==> src/rtl/calc_pkg.sv <==
// Shared types and defaults for the shift-add scaling unit.
package calc_pkg;

    localparam int unsigned CALC_WIDTH_DEF = 32;
    localparam int unsigned CALC_COEFF_DEF = 100;

    // Control FSM: one request per IDLE -> RUN -> DONE pass.
    typedef enum logic [1:0] {
        StIdle = 2'd0,
        StRun  = 2'd1,
        StDone = 2'd2
    } calc_state_e;

endpackage

==> src/rtl/calc_shift_add.sv <==
// Iterative shift-add multiplier datapath: one multiplier bit per step.
module calc_shift_add #(
    parameter int unsigned WIDTH = 32
) (
    input  logic               clk_i,
    input  logic               rst_ni,
    input  logic               load_i,
    input  logic               step_i,
    input  logic [WIDTH-1:0]   mcand_i,
    input  logic [WIDTH-1:0]   mult_i,
    output logic [2*WIDTH-1:0] product_next_o,
    output logic               last_o
);

    localparam int unsigned CntW = $clog2(WIDTH + 1);

    logic [2*WIDTH-1:0] acc_q, acc_d;
    logic [2*WIDTH-1:0] mcand_q, mcand_d;
    logic [WIDTH-1:0]   mult_q, mult_d;
    logic [CntW-1:0]    cnt_q, cnt_d;
    logic [2*WIDTH-1:0] acc_sum;

    // Partial sum including the current step; on the final step this is the full product.
    always_comb begin
        acc_sum = acc_q + (mult_q[0] ? mcand_q : '0);
    end

    // Next-state: load clears the accumulator, each step consumes one multiplier bit.
    always_comb begin
        acc_d   = acc_q;
        mcand_d = mcand_q;
        mult_d  = mult_q;
        cnt_d   = cnt_q;
        if (load_i) begin
            acc_d   = '0;
            mcand_d = {{WIDTH{1'b0}}, mcand_i};
            mult_d  = mult_i;
            cnt_d   = '0;
        end else if (step_i) begin
            acc_d   = acc_sum;
            mcand_d = mcand_q << 1;
            mult_d  = mult_q >> 1;
            cnt_d   = cnt_q + 1'b1;
        end
    end

    // Datapath registers with asynchronous clear.
    always_ff @(posedge clk_i or negedge rst_ni) begin
        if (!rst_ni) begin
            acc_q   <= '0;
            mcand_q <= '0;
            mult_q  <= '0;
            cnt_q   <= '0;
        end else begin
            acc_q   <= acc_d;
            mcand_q <= mcand_d;
            mult_q  <= mult_d;
            cnt_q   <= cnt_d;
        end
    end

    // Outputs: product as of the current step, and a flag marking the final step.
    always_comb begin
        product_next_o = acc_sum;
        last_o         = (cnt_q == CntW'(WIDTH - 1));
    end

endmodule

==> src/rtl/calculate_scale.sv <==
// Fixed-latency unsigned scaler: a*COEFF or a*b via a shift-add datapath.
module calculate_scale
    import calc_pkg::*;
#(
    parameter int unsigned WIDTH    = CALC_WIDTH_DEF,
    parameter int unsigned COEFF    = CALC_COEFF_DEF,
    parameter int unsigned SATURATE = 0
) (
    input  logic             ap_clk,
    input  logic             ap_rst_n,
    input  logic             ap_start,
    input  logic             op,
    input  logic [WIDTH-1:0] a,
    input  logic [WIDTH-1:0] b,
    output logic             ap_done,
    output logic             ap_idle,
    output logic             ap_ready,
    output logic [WIDTH-1:0] ap_return,
    output logic             ap_ovf
);

    calc_state_e        state_q, state_d;
    logic [WIDTH-1:0]   ret_q, ret_d;
    logic               ovf_q, ovf_d;
    logic               load;
    logic               step;
    logic               last;
    logic [WIDTH-1:0]   mult_sel;
    logic [2*WIDTH-1:0] product;
    logic               prod_ovf;

    calc_shift_add #(
        .WIDTH (WIDTH)
    ) u_shift_add (
        .clk_i          (ap_clk),
        .rst_ni         (ap_rst_n),
        .load_i         (load),
        .step_i         (step),
        .mcand_i        (a),
        .mult_i         (mult_sel),
        .product_next_o (product),
        .last_o         (last)
    );

    // Operand capture happens only on the IDLE -> RUN transition.
    always_comb begin
        load     = (state_q == StIdle) && ap_start;
        step     = (state_q == StRun);
        mult_sel = op ? b : WIDTH'(COEFF);
    end

    // FSM next-state: RUN lasts exactly WIDTH cycles, DONE lasts one.
    always_comb begin
        state_d = state_q;
        unique case (state_q)
            StIdle:  if (ap_start) state_d = StRun;
            StRun:   if (last) state_d = StDone;
            StDone:  state_d = StIdle;
            default: state_d = StIdle;
        endcase
    end

    // Result formatting, latched on the edge entering DONE.
    always_comb begin
        prod_ovf = |product[2*WIDTH-1:WIDTH];
        ret_d    = ret_q;
        ovf_d    = ovf_q;
        if (step && last) begin
            ovf_d = prod_ovf;
            if ((SATURATE != 0) && prod_ovf) begin
                ret_d = '1;
            end else begin
                ret_d = product[WIDTH-1:0];
            end
        end
    end

    // Control and result registers with asynchronous clear.
    always_ff @(posedge ap_clk or negedge ap_rst_n) begin
        if (!ap_rst_n) begin
            state_q <= StIdle;
            ret_q   <= '0;
            ovf_q   <= 1'b0;
        end else begin
            state_q <= state_d;
            ret_q   <= ret_d;
            ovf_q   <= ovf_d;
        end
    end

    // Handshake outputs decoded from state.
    always_comb begin
        ap_done   = (state_q == StDone);
        ap_ready  = (state_q == StDone);
        ap_idle   = (state_q == StIdle);
        ap_return = ret_q;
        ap_ovf    = ovf_q;
    end

endmodule

==> config.mk <==
export PLATFORM = asap7
export DESIGN_NAME = calculate_scale
export DESIGN_NICKNAME = d
export VERILOG_FILES = /design/src/rtl/calc_pkg.sv /design/src/rtl/calc_shift_add.sv /design/src/rtl/calculate_scale.sv
export SDC_FILE = /design/constraint.sdc
export NUM_CORES = 1
export LEC_CHECK = 0
export ABC_AREA = 1
export BUFFER_PORTS_ARGS = -buffer_cell BUFx2_ASAP7_75t_R
export CAP_MARGIN = 25
export CELL_PAD_IN_SITES_DETAIL_PLACEMENT = 2
export CELL_PAD_IN_SITES_GLOBAL_PLACEMENT = 2
export CORE_ASPECT_RATIO = 0.5
export CORE_MARGIN = 2.5
export CORE_UTILIZATION = 40
export CORNER = TC
export DETAILED_ROUTE_END_ITERATION = 6
export PLACE_DENSITY_LB_ADDON = 0.1
export SLEW_MARGIN = 5
export SYNTH_ARGS = -nofsm -noshare
export SYNTH_HDL_FRONTEND = slang
export SYNTH_HIERARCHICAL = 1
export SYNTH_MINIMUM_KEEP_SIZE = 0
export SYNTH_SLANG_ARGS = --single-unit
==> constraint.sdc <==
# times in ps, capacitances in fF
create_clock -name ap_clk -period 685 [get_ports ap_clk]
set_clock_uncertainty 15 [all_clocks]
set_input_delay 34.25 -clock ap_clk [delete_from_list [all_inputs] [get_ports ap_clk]]
set_output_delay 34.25 -clock ap_clk [all_outputs]
set_load 3 [all_outputs]
==> results of run 1 <==
-- metal layers --
metal	track usage (%)	wire length [um]	vias to the layer above
M1	-	-	7820
M2	25.1	3680	12400
M3	19.4	3910	870
M4	2.58	633	108
M5	1.06	148	0
M6	0	0	0
M7	0	0	-
-- final timing paths --
| path | start | endpoint | slack [ps] | depth (start not counted) |
|---|---|---|---|---|
| setup / recovery | u_shift_add/mult_q[0] | ap_ovf | 79 | 19 |
| hold / removal | a[21] | u_shift_add/mcand_q[21] | 9 | 5 |
| setup reg to reg | u_shift_add/mult_q[0] | ap_ovf | 79 | 19 |
| hold reg to reg | u_shift_add/acc_q[28] | u_shift_add/acc_q[28] | 43 | 1 |
| max in group asynchronous | ap_rst_n | u_shift_add/cnt_q[5] | 548 | 6 |
| min in group asynchronous | ap_rst_n | u_shift_add/acc_q[9] | 13 | 5 |
-- Yosys cell counts, types with 2 or more instances --
cell	n	area share [%]
OR2x2	7	0.22
AND2x4	2	0.11
INVx3	7	0.19
AO22x2	5	0.26
OR3x1	2	0.063
OA21x2	51	1.9
OAI21x1	208	8.8
AO22x1	20	0.95
NOR2x2	61	3.2
INVx1	417	6.6
NOR2x1	225	7.1
TIEHIx1	2	0.032
NAND2x2	39	2.1
AO21x1	106	3.4
AO21x2	30	1.1
XNOR2x2	2	0.12
AND3x1	55	1.7
AND2x2	55	1.7
XNOR2x1	3	0.19
AO221x1	15	0.79
BUFx12f	8	0.76
DFFASRHQNx1	201	28
BUFx6f	3	0.16
AOI21x1	224	9.5
NAND2x1	249	7.9
OAI22x1	43	2.3
XOR2x2	123	7.2
NAND3x1	21	1.2
AOI211x1	3	0.19
NOR3x1	6	0.35
INVx2	22	0.47
BUFx2	58	1.5
-- report_power, final --
part	internal (mW)	switching, mW	total, mW
logic	0.844	1.38	2.22
clock network	0.131	0.136	0.267
registers	0.542	0.129	0.671
total	1.52	1.64	3.16
-- registers in the layout (all words and copies together) (netlist names) --
signal               flops
ap_ovf                   1
u_shift_add/acc_q       64
u_shift_add/mult_q      32
u_shift_add/cnt_q        6
ap_return               32
state_q                  2
u_shift_add/mcand_q     64
-- final cells by class --
cell class / count / area share [%]
inverters: 447 / 6.57
clock inverters: 4 / 0.232
clock buffers: 16 / 1.35
repair buffers: 261 / 6.49
flip-flops and latches: 201 / 24.8
multi-input cells: 1559 / 56.1
tie cells: 201 / 2.86
well taps: 171 / 1.62
-- metrics by stage --
step / setup slack, ps / util, %
after CTS: 90.0 / 45.2
after detailed placement: 95.5 / 43.1
after global routing: 56.5 / 45.2
final: 79.4 / 45.2
after floorplan: 166 / -
after global placement: 98.1 / 43.1
-- cells by family (layout without fill, tap and decap cells) --
| logic type | after synthesis | count (layout) | share of synthesized area (%) |
|---|---|---|---|
| xor gates and xnor gates | 128 | 128 | 7.46 |
| AOI/OAI and AO/OA | 707 | 707 | 29.2 |
| buffers and inverters | 517 | 728 | 9.78 |
| DFF | 201 | 201 | 27.6 |
| adders and majority gates | 1 | 1 | 0.0740 |
| and+or+nand+nor | 723 | 723 | 25.8 |
| other | 2 | 201 | 0.0317 |
-- worst reg2reg max path: cells and delay by family (launching register included) --
kind	cells	stage delay (ps)
and+or+nand+nor	12	296
DFF	1	86
buffers and inverters	3	83
xor gates and xnor gates	1	55
AOI/OAI and AO/OA	3	51
-- repair_timing --
action / CTS / global route
setup buffers: 0 / 0
endpoints found under the hold margin: 104 / 0
resized for setup: 0 / 0
hold buffers: 132 / 0
==> results.json, run 1 <==
{
  "status": "finished clean",
  "power.total_mw": 3.16,
  "dr_total_vias": 21200,
  "cp_num_buf_inv": 3,
  "drtIter0Drc": 316,
  "boundaryPins": 104,
  "routed_wl_um": 8380,
  "min_path_type": "primary input to flop",
  "worstPathRequired_ps": 736,
  "synth_seq_cells": 201,
  "seq_area_frac_synth_pct": 27.6,
  "layout_min_cycle_time_ps": 606,
  "p_leak_nw": 225,
  "core_um2": 680,
  "drtAntennaViolNets": 0,
  "insertion_delay_ps": 88,
  "start_util_pct": 40.5,
  "ys.flop_type": "DFFASRHQNx1",
  "ir_drop_uv": 3850,
  "cp_max_fo": 16,
  "power_density_nw_per_um2": 10300,
  "synthCells": 2279,
  "multi_input_area_um2": 172,
  "cts_made_buffers": 13,
  "crit_path_cell_trace": "BUFx3 > NOR2x1 > XOR2x2 > INVx2 > NAND2x1 > NOR2x1 > NAND2x1 > NOR2x1 > NAND2x1 > AOI21x1 > OAI21x1 > NAND2x1 > INVx1 > NOR2x1 > NAND2x1 > NOR2x1 > NAND2x1 > NOR2x1 > AOI21x1",
  "clkSinkCount": 201,
  "startpoint_type": "flop",
  "cp_top_family": "simple AND/OR/NAND/NOR gates",
  "worst_pin_slew_ps": 296,
  "max_freq_ghz": 1.65,
  "num_rows": 68,
  "cp-end-kind": "flop",
  "drv_cap": 0,
  "synth-async-reset-ratio_pct": 100,
  "num-nets-final": 2753,
  "fin_area_um2": 307,
  "yosysWarnings": 33,
  "clk_pin_slew_ps": 17,
  "place_area_um2": 293,
  "grt_pass1_wl_um": 12200,
  "relSlewSlack_pct": 7.49,
  "die_w_um": 42.1,
  "max_stage_delay_ps": 86,
  "die_area_um2": 993,
  "syn-cell-area_um2": 276,
  "grt_pass1_vias": 19700,
  "period_share_pct": 88.4,
  "drt-wirelength-per-cell_um": 2.93,
  "n_antenna_cell": 0,
  "layout_commonest_cell": "INVx1",
  "cp_slowest_cell": "DFFASRHQNx1",
  "gp_congestion": 0.620,
  "drc_errors": 0,
  "vias_per_cell": 7.42,
  "fillers": 4705,
  "io_buffer_count": 103,
  "die_y_um": 23.6,
  "track_usage_pct": 9.95,
  "place.detailed.hpwl_um": 6620,
  "grt_max_degree": 119,
  "cts_buffer_depth": 3,
  "overflow": 0,
  "area_growth_pct": 11.5,
  "layout_common_cells": "INVx1 (414), NAND2x1 (249), BUFx2 (235)",
  "critPathArrivalTime_ps": 656,
  "rsz0062_at_grt": "false",
  "setup_viol": 0,
  "syn-mean-instance-area_um2": 0.121,
  "setup.worst_path.class": "flop to flop",
  "dr.pass1.iters": 4,
  "place_inst": 2708,
  "drive_above_1_share_pct": 25.7,
  "hold_violations": 0,
  "synthDistinctLibCells": 38,
  "instances_no_fill": 2860,
  "slew_viol_final": 0,
  "cts_root_buf": "BUFx8",
  "cts_tree": "done",
  "regArea_um2": 76.2,
  "setup_tns_ps": 0,
  "cts-htree-levels": 1,
  "hold_ws_ps": 8.53
}
No activity file was read; power rests on OpenSTA's default activity.
==> run 2, diff against run 1 <==
--- a/config.mk
+++ b/config.mk
@@ -16,6 +16,7 @@
 export CORNER = TC
 export DETAILED_ROUTE_END_ITERATION = 6
 export PLACE_DENSITY_LB_ADDON = 0.1
+export RECOVER_POWER = 100
 export SLEW_MARGIN = 5
 export SYNTH_ARGS = -nofsm -noshare
 export SYNTH_HDL_FRONTEND = slang
==> run 2 against run 1 <==
The run now ends with slew limit unresolved. Critical endpoint unchanged. Highest routed layer unchanged. Sequential power about the same. Combinational power barely moved. First-iteration DRC count fell by 4.7%. Global-route usage is the same. Final cell count is the same.
==> results.json, run 2 (synthesized netlist as in run 1, its figures left out) <==
{
  "status": "finished with violations",
  "violations": "slew limit",
  "r2r_cells": 19,
  "place.detailed.hpwl_um": 6620,
  "p_leak_nw": 223,
  "drtIter0Drc": 301,
  "swShare_pct": 51.9,
  "clkSinkCount": 201,
  "gp_congestion": 0.620,
  "place_ws_ps": 95.5,
  "drv_cap": 0,
  "period_share_pct": 90.7,
  "clock_power_share_pct": 8.5,
  "hold_ws_ps": 8.60,
  "core_um2": 680,
  "grt_pass1_wl_um": 12200,
  "rr_startpoint": "u_shift_add/mult_q[0]",
  "cts_root_buf": "BUFx8",
  "reg2reg_slack_ps": 64,
  "hold_depth": 5,
  "r2r_end": "ap_ovf",
  "grt_pass1_vias": 19700,
  "dr_total_vias": 21200,
  "cp_num_buf_inv": 4,
  "num_rows": 68,
  "holdPathEnd": "u_shift_add/mcand_q[21]",
  "num-nets-final": 2753,
  "rsz0062_at_grt": "false",
  "min_path_type": "primary input to flop",
  "cts_tree": "done",
  "worst_pin_slew_ps": 374,
  "die_w_um": 42.1,
  "fin_area_um2": 306,
  "instances_no_fill": 2860,
  "layout_common_cells": "INVx1 (421), NAND2x1 (252), BUFx2 (249)",
  "pwr-share-comb_pct": 70.2,
  "p_sw_mw": 1.63,
  "area_growth_pct": 11.1,
  "hold_path.startpoint": "a[21]",
  "startpoint_type": "flop",
  "cp_max_fo": 21,
  "die_area_um2": 993,
  "ir_drop_uv": 3780,
  "cts_buffer_depth": 3,
  "cp_top_family": "simple AND/OR/NAND/NOR gates",
  "drt-wirelength-per-cell_um": 2.93,
  "clk_pin_slew_ps": 17,
  "max_freq_ghz": 1.61,
  "worstPathRequired_ps": 736,
  "overflow": 0,
  "power.total_mw": 3.15,
  "setup_tns_ps": 0,
  "crit_top_cell": "NOR2x1",
  "cts_made_buffers": 13,
  "relSlewSlack_pct": -17.0,
  "layout_min_cycle_time_ps": 621,
  "start_util_pct": 40.5,
  "fin_ws_ps": 64.0,
  "n_antenna_cell": 0,
  "drc_errors": 0,
  "layout_commonest_cell": "INVx1",
  "drtAntennaViolNets": 0,
  "crit_path_cell_trace": "BUFx2 > NOR2x1 > XOR2x2 > NOR2x1 > AOI21x1 > INVx1 > AOI21x1 > INVx1 > OAI21x1 > AOI21x1 > OAI21x1 > NAND2x1 > INVx1 > NOR2x1 > NAND2x1 > NOR2x1 > NAND2x1 > NOR2x1 > AOI21x1",
  "seqPwrFrac_pct": 21.3,
  "vias_per_cell": 7.40,
  "cp.depth": 19,
  "max_stage_delay_ps": 85,
  "setup.worst_path.class": "flop to flop",
  "io_buffer_count": 103,
  "cts_resized": 0,
  "routed_wl_um": 8380,
  "top_regs": "u_shift_add/acc_q: 64 flops, u_shift_add/mcand_q: 64 flops",
  "setup_viol": 0,
  "track_usage_pct": 9.95,
  "hold_violations": 0,
  "final_core_util_pct": 45.0,
  "slew_viol_final": 104,
  "place_inst": 2708,
  "intPower_mw": 1.51,
  "power_density_nw_per_um2": 10300,
  "insertion_delay_ps": 88,
  "cp-end-kind": "flop",
  "critPathArrivalTime_ps": 672,
  "drive_above_1_share_pct": 25.0,
  "place_area_um2": 293,
  "cp_slowest_cell": "DFFASRHQNx1",
  "boundaryPins": 104,
  "cts-htree-levels": 1,
  "grt_max_degree": 119,
  "dr.pass1.iters": 4,
  "die_y_um": 23.6
}
-- run 2: cell count changes in the layout (fill, tap and decap cells not counted), moves of 4 or more --
cell    delta
BUFx2     +14
BUFx6f     -4
INVx3      -4
INVx1      +7
NOR2x2     -7
NOR2x1     +7
BUFx3     -10
-- run 2: power by group through the flow --
stage / Combinational, mW / Sequential (mW) / Clock, mW
after CTS: 2.22 / 0.672 / 0.271
after global placement: 2.19 / 0.677 / 0
after global routing: 2.31 / 0.681 / 0.280
final: 2.21 / 0.670 / 0.267
after detailed placement: 2.20 / 0.679 / 0
after floorplan: 1.91 / 0.655 / 0
-- run 2: area by class of cell --
| cell class | count | area, um2 |
|---|---|---|
| Multi-Input combinational cell | 1559 | 172 |
| Inverter | 447 | 20.0 |
| Fill cell | 4713 | 374 |
| Clock buffer | 16 | 4.16 |
| Tie cell | 201 | 8.79 |
| Tap cell | 171 | 4.99 |
| Timing Repair Buffer | 261 | 19.5 |
| Clock inverter | 4 | 0.714 |
| Sequential cell | 201 | 76.2 |
-- run 2: metal layers --
metal / track usage, % / up-vias / routed length [um]
M5: 1.06 / 0 / 147
M7: 0 / - / 0
M3: 19.4 / 882 / 3920
M4: 2.58 / 103 / 630
M2: 25.1 / 12400 / 3690
M1: - / 7820 / -
M6: 0 / 0 / 0
-- run 2: worst register-to-register path, delay by kind of cell (launching register included) --
family / cells / stage delay (ps)
xor+xnor: 1 / 48
compound gates: 6 / 138
simple gates: 8 / 166
buf+inv: 4 / 150
flops: 1 / 85
-- run 2: how the worst max path moves through the flow --
stage / startpoint / end / slack (ps)
floorplan: u_shift_add/mult_q[0] / ap_ovf / 166
global placement: u_shift_add/mult_q[0] / ap_ovf / 98
detailed placement: u_shift_add/mult_q[0] / ap_ovf / 96
CTS: u_shift_add/mult_q[0] / ap_ovf / 90
global route: u_shift_add/mult_q[0] / ap_ovf / 42
finish: u_shift_add/mult_q[0] / ap_ovf / 64
-- run 2: repair_timing --
action / CTS / global route
hold endpoints to repair: 104 / 0
hold buffers: 132 / 0
setup buffers: 0 / 0
==> run 3, diff against run 2 <==
--- a/config.mk
+++ b/config.mk
@@ -10,13 +10,15 @@
 export CAP_MARGIN = 25
 export CELL_PAD_IN_SITES_DETAIL_PLACEMENT = 2
 export CELL_PAD_IN_SITES_GLOBAL_PLACEMENT = 2
-export CORE_ASPECT_RATIO = 0.5
+export CORE_ASPECT_RATIO = 0.6
 export CORE_MARGIN = 2.5
 export CORE_UTILIZATION = 40
 export CORNER = TC
+export CTS_BUF_LIST = BUFx16f_ASAP7_75t_R
 export DETAILED_ROUTE_END_ITERATION = 6
 export PLACE_DENSITY_LB_ADDON = 0.1
 export RECOVER_POWER = 100
+export SKIP_CTS_REPAIR_TIMING = 1
 export SLEW_MARGIN = 5
 export SYNTH_ARGS = -nofsm -noshare
 export SYNTH_HDL_FRONTEND = slang
==> run 3 against run 2 <==
Largest power group unchanged. Global-route usage decreased by 0.057 points. Core utilization decreased by 0.41 points. Non-clock buffer count decreased by 89. The run ends with capacitance limit, slew limit unresolved. Clock-buffer cell count decreased by 1.
==> results.json, run 3 (synthesized netlist as in run 1, its figures left out) <==
{
  "status": "finished with violations",
  "violations": "capacitance limit, slew limit",
  "area_growth_pct": 9.29,
  "min_path_type": "primary input to flop",
  "die_w_um": 38.9,
  "drv_cap": 1,
  "cp_slowest_cell": "DFFASRHQNx1",
  "worstPathRequired_ps": 735,
  "cts_made_buffers": 14,
  "overflow": 0,
  "relSlewSlack_pct": -81.3,
  "boundaryPins": 104,
  "die_area_um2": 985,
  "layout_common_cells": "INVx1 (423), NAND2x1 (254), NOR2x1 (228)",
  "drtAntennaViolNets": 0,
  "layout_min_cycle_time_ps": 629,
  "place_ws_ps": 81.0,
  "p_sw_mw": 1.64,
  "drive_above_1_share_pct": 22.5,
  "vias_per_cell": 7.58,
  "worst_pin_slew_ps": 580,
  "critPathArrivalTime_ps": 679,
  "max_stage_delay_ps": 67,
  "startpoint_type": "flop",
  "period_share_pct": 91.8,
  "instances_no_fill": 2790,
  "routed_wl_um": 8410,
  "seqPwrFrac_pct": 20.9,
  "place_area_um2": 293,
  "cts_buffer_depth": 3,
  "cp_max_fo": 41,
  "gp_congestion": 0.619,
  "swShare_pct": 51.6,
  "start_util_pct": 40.8,
  "crit_path_cell_trace": "BUFx6f > NOR2x1 > XOR2x2 > NAND2x1 > NOR2x1 > AND2x2 > INVx1 > NOR2x2 > NAND2x1 > INVx1 > OAI21x1 > NAND3x1 > NAND2x1 > INVx1 > NOR2x1 > AND2x2 > AND3x1 > AOI21x1",
  "fin_ws_ps": 55.8,
  "setup.worst_path.class": "flop to flop",
  "cts-htree-levels": 1,
  "num-nets-final": 2665,
  "rsz0062_at_grt": "false",
  "drtIter0Drc": 318,
  "grt_pass1_vias": 19200,
  "intPower_mw": 1.54,
  "track_usage_pct": 9.89,
  "clkSinkCount": 201,
  "drc_errors": 0,
  "io_buffer_count": 103,
  "grt_max_degree": 119,
  "ir_drop_uv": 3000,
  "max_freq_ghz": 1.59,
  "cp-end-kind": "flop",
  "hold_violations": 0,
  "place.detailed.hpwl_um": 6920,
  "num_rows": 74,
  "pwr-share-comb_pct": 69.5,
  "cts_root_buf": "BUFx16f",
  "dr_total_vias": 21100,
  "drt-wirelength-per-cell_um": 3.02,
  "clk_pin_slew_ps": 21,
  "cts_tree": "done",
  "setup_tns_ps": 0,
  "core_um2": 675,
  "grt_pass1_wl_um": 12100,
  "layout_commonest_cell": "INVx1",
  "power_density_nw_per_um2": 10600,
  "clock_power_share_pct": 9.6,
  "top_regs": "u_shift_add/acc_q: 64 flops, u_shift_add/mcand_q: 64 flops",
  "setup_viol": 0,
  "fin_area_um2": 301,
  "die_y_um": 25.3,
  "insertion_delay_ps": 74,
  "place_inst": 2715,
  "slew_viol_final": 252,
  "n_antenna_cell": 0,
  "p_leak_nw": 218,
  "final_core_util_pct": 44.6,
  "dr.pass1.iters": 4
}
[run 3: worst paths after layout]
path                                            to  slack (ps)                   from  depth (start not counted)
max in group asynchronous    u_shift_add/acc_q[39]         382               ap_rst_n                          5
min                        u_shift_add/mcand_q[29]           2                  a[29]                          4
max                                         ap_ovf          56  u_shift_add/mult_q[0]                         18
min reg2reg                   u_shift_add/cnt_q[3]          42   u_shift_add/cnt_q[3]                          1
min in group asynchronous   u_shift_add/mult_q[20]          23               ap_rst_n                          4
max reg2reg                                 ap_ovf          56  u_shift_add/mult_q[0]                         18
[run 3: final cells by class]
class | count | area (um2)
clock buffers | 15 | 4.81
clock inverters | 9 | 1.21
fillers | 4604 | 374
inverters | 447 | 20.0
multi-input cells | 1559 | 172
flip-flops and latches | 201 | 76.2
well taps | 186 | 5.42
tie cells | 201 | 8.79
repair buffers | 172 | 12.9
[run 3: stage by stage]
stage,power [mW],hold slack [ps]
3_5_place_dp,2.87,42.4
2_1_floorplan,2.57,-1.91
3_3_place_gp,2.85,42.8
4_1_cts,3.18,-41.4
6_report,3.18,1.78
5_1_grt,3.31,-0.466
[run 3: power groups by stage]
stage	logic [mW]	clock network [mW]	registers, mW
after global routing	2.31	0.321	0.676
after CTS	2.21	0.310	0.668
after detailed placement	2.20	0	0.674
after floorplan	1.91	0	0.655
final	2.21	0.305	0.665
after global placement	2.18	0	0.672
[run 3: critical path: cells and delay by family (launching register included)]
family | cells | cell delay, ps
XOR/XNOR | 1 | 51
AND/OR/NAND/NOR | 11 | 308
flip-flops | 1 | 67
AO/OA/AOI/OAI | 2 | 27
buffers and inverters | 4 | 96
[run 3: per-layer routing]
| metal | track usage (%) | wire length [um] | up-vias |
|---|---|---|---|
| M3 | 16.7 | 3450 | 1014 |
| M2 | 27.0 | 3940 | 12400 |
| M1 | - | - | 7647 |
| M5 | 1.60 | 203 | 0 |
| M6 | 0 | 0 | 0 |
| M4 | 3.19 | 826 | 119 |
| M7 | 0 | 0 | - |
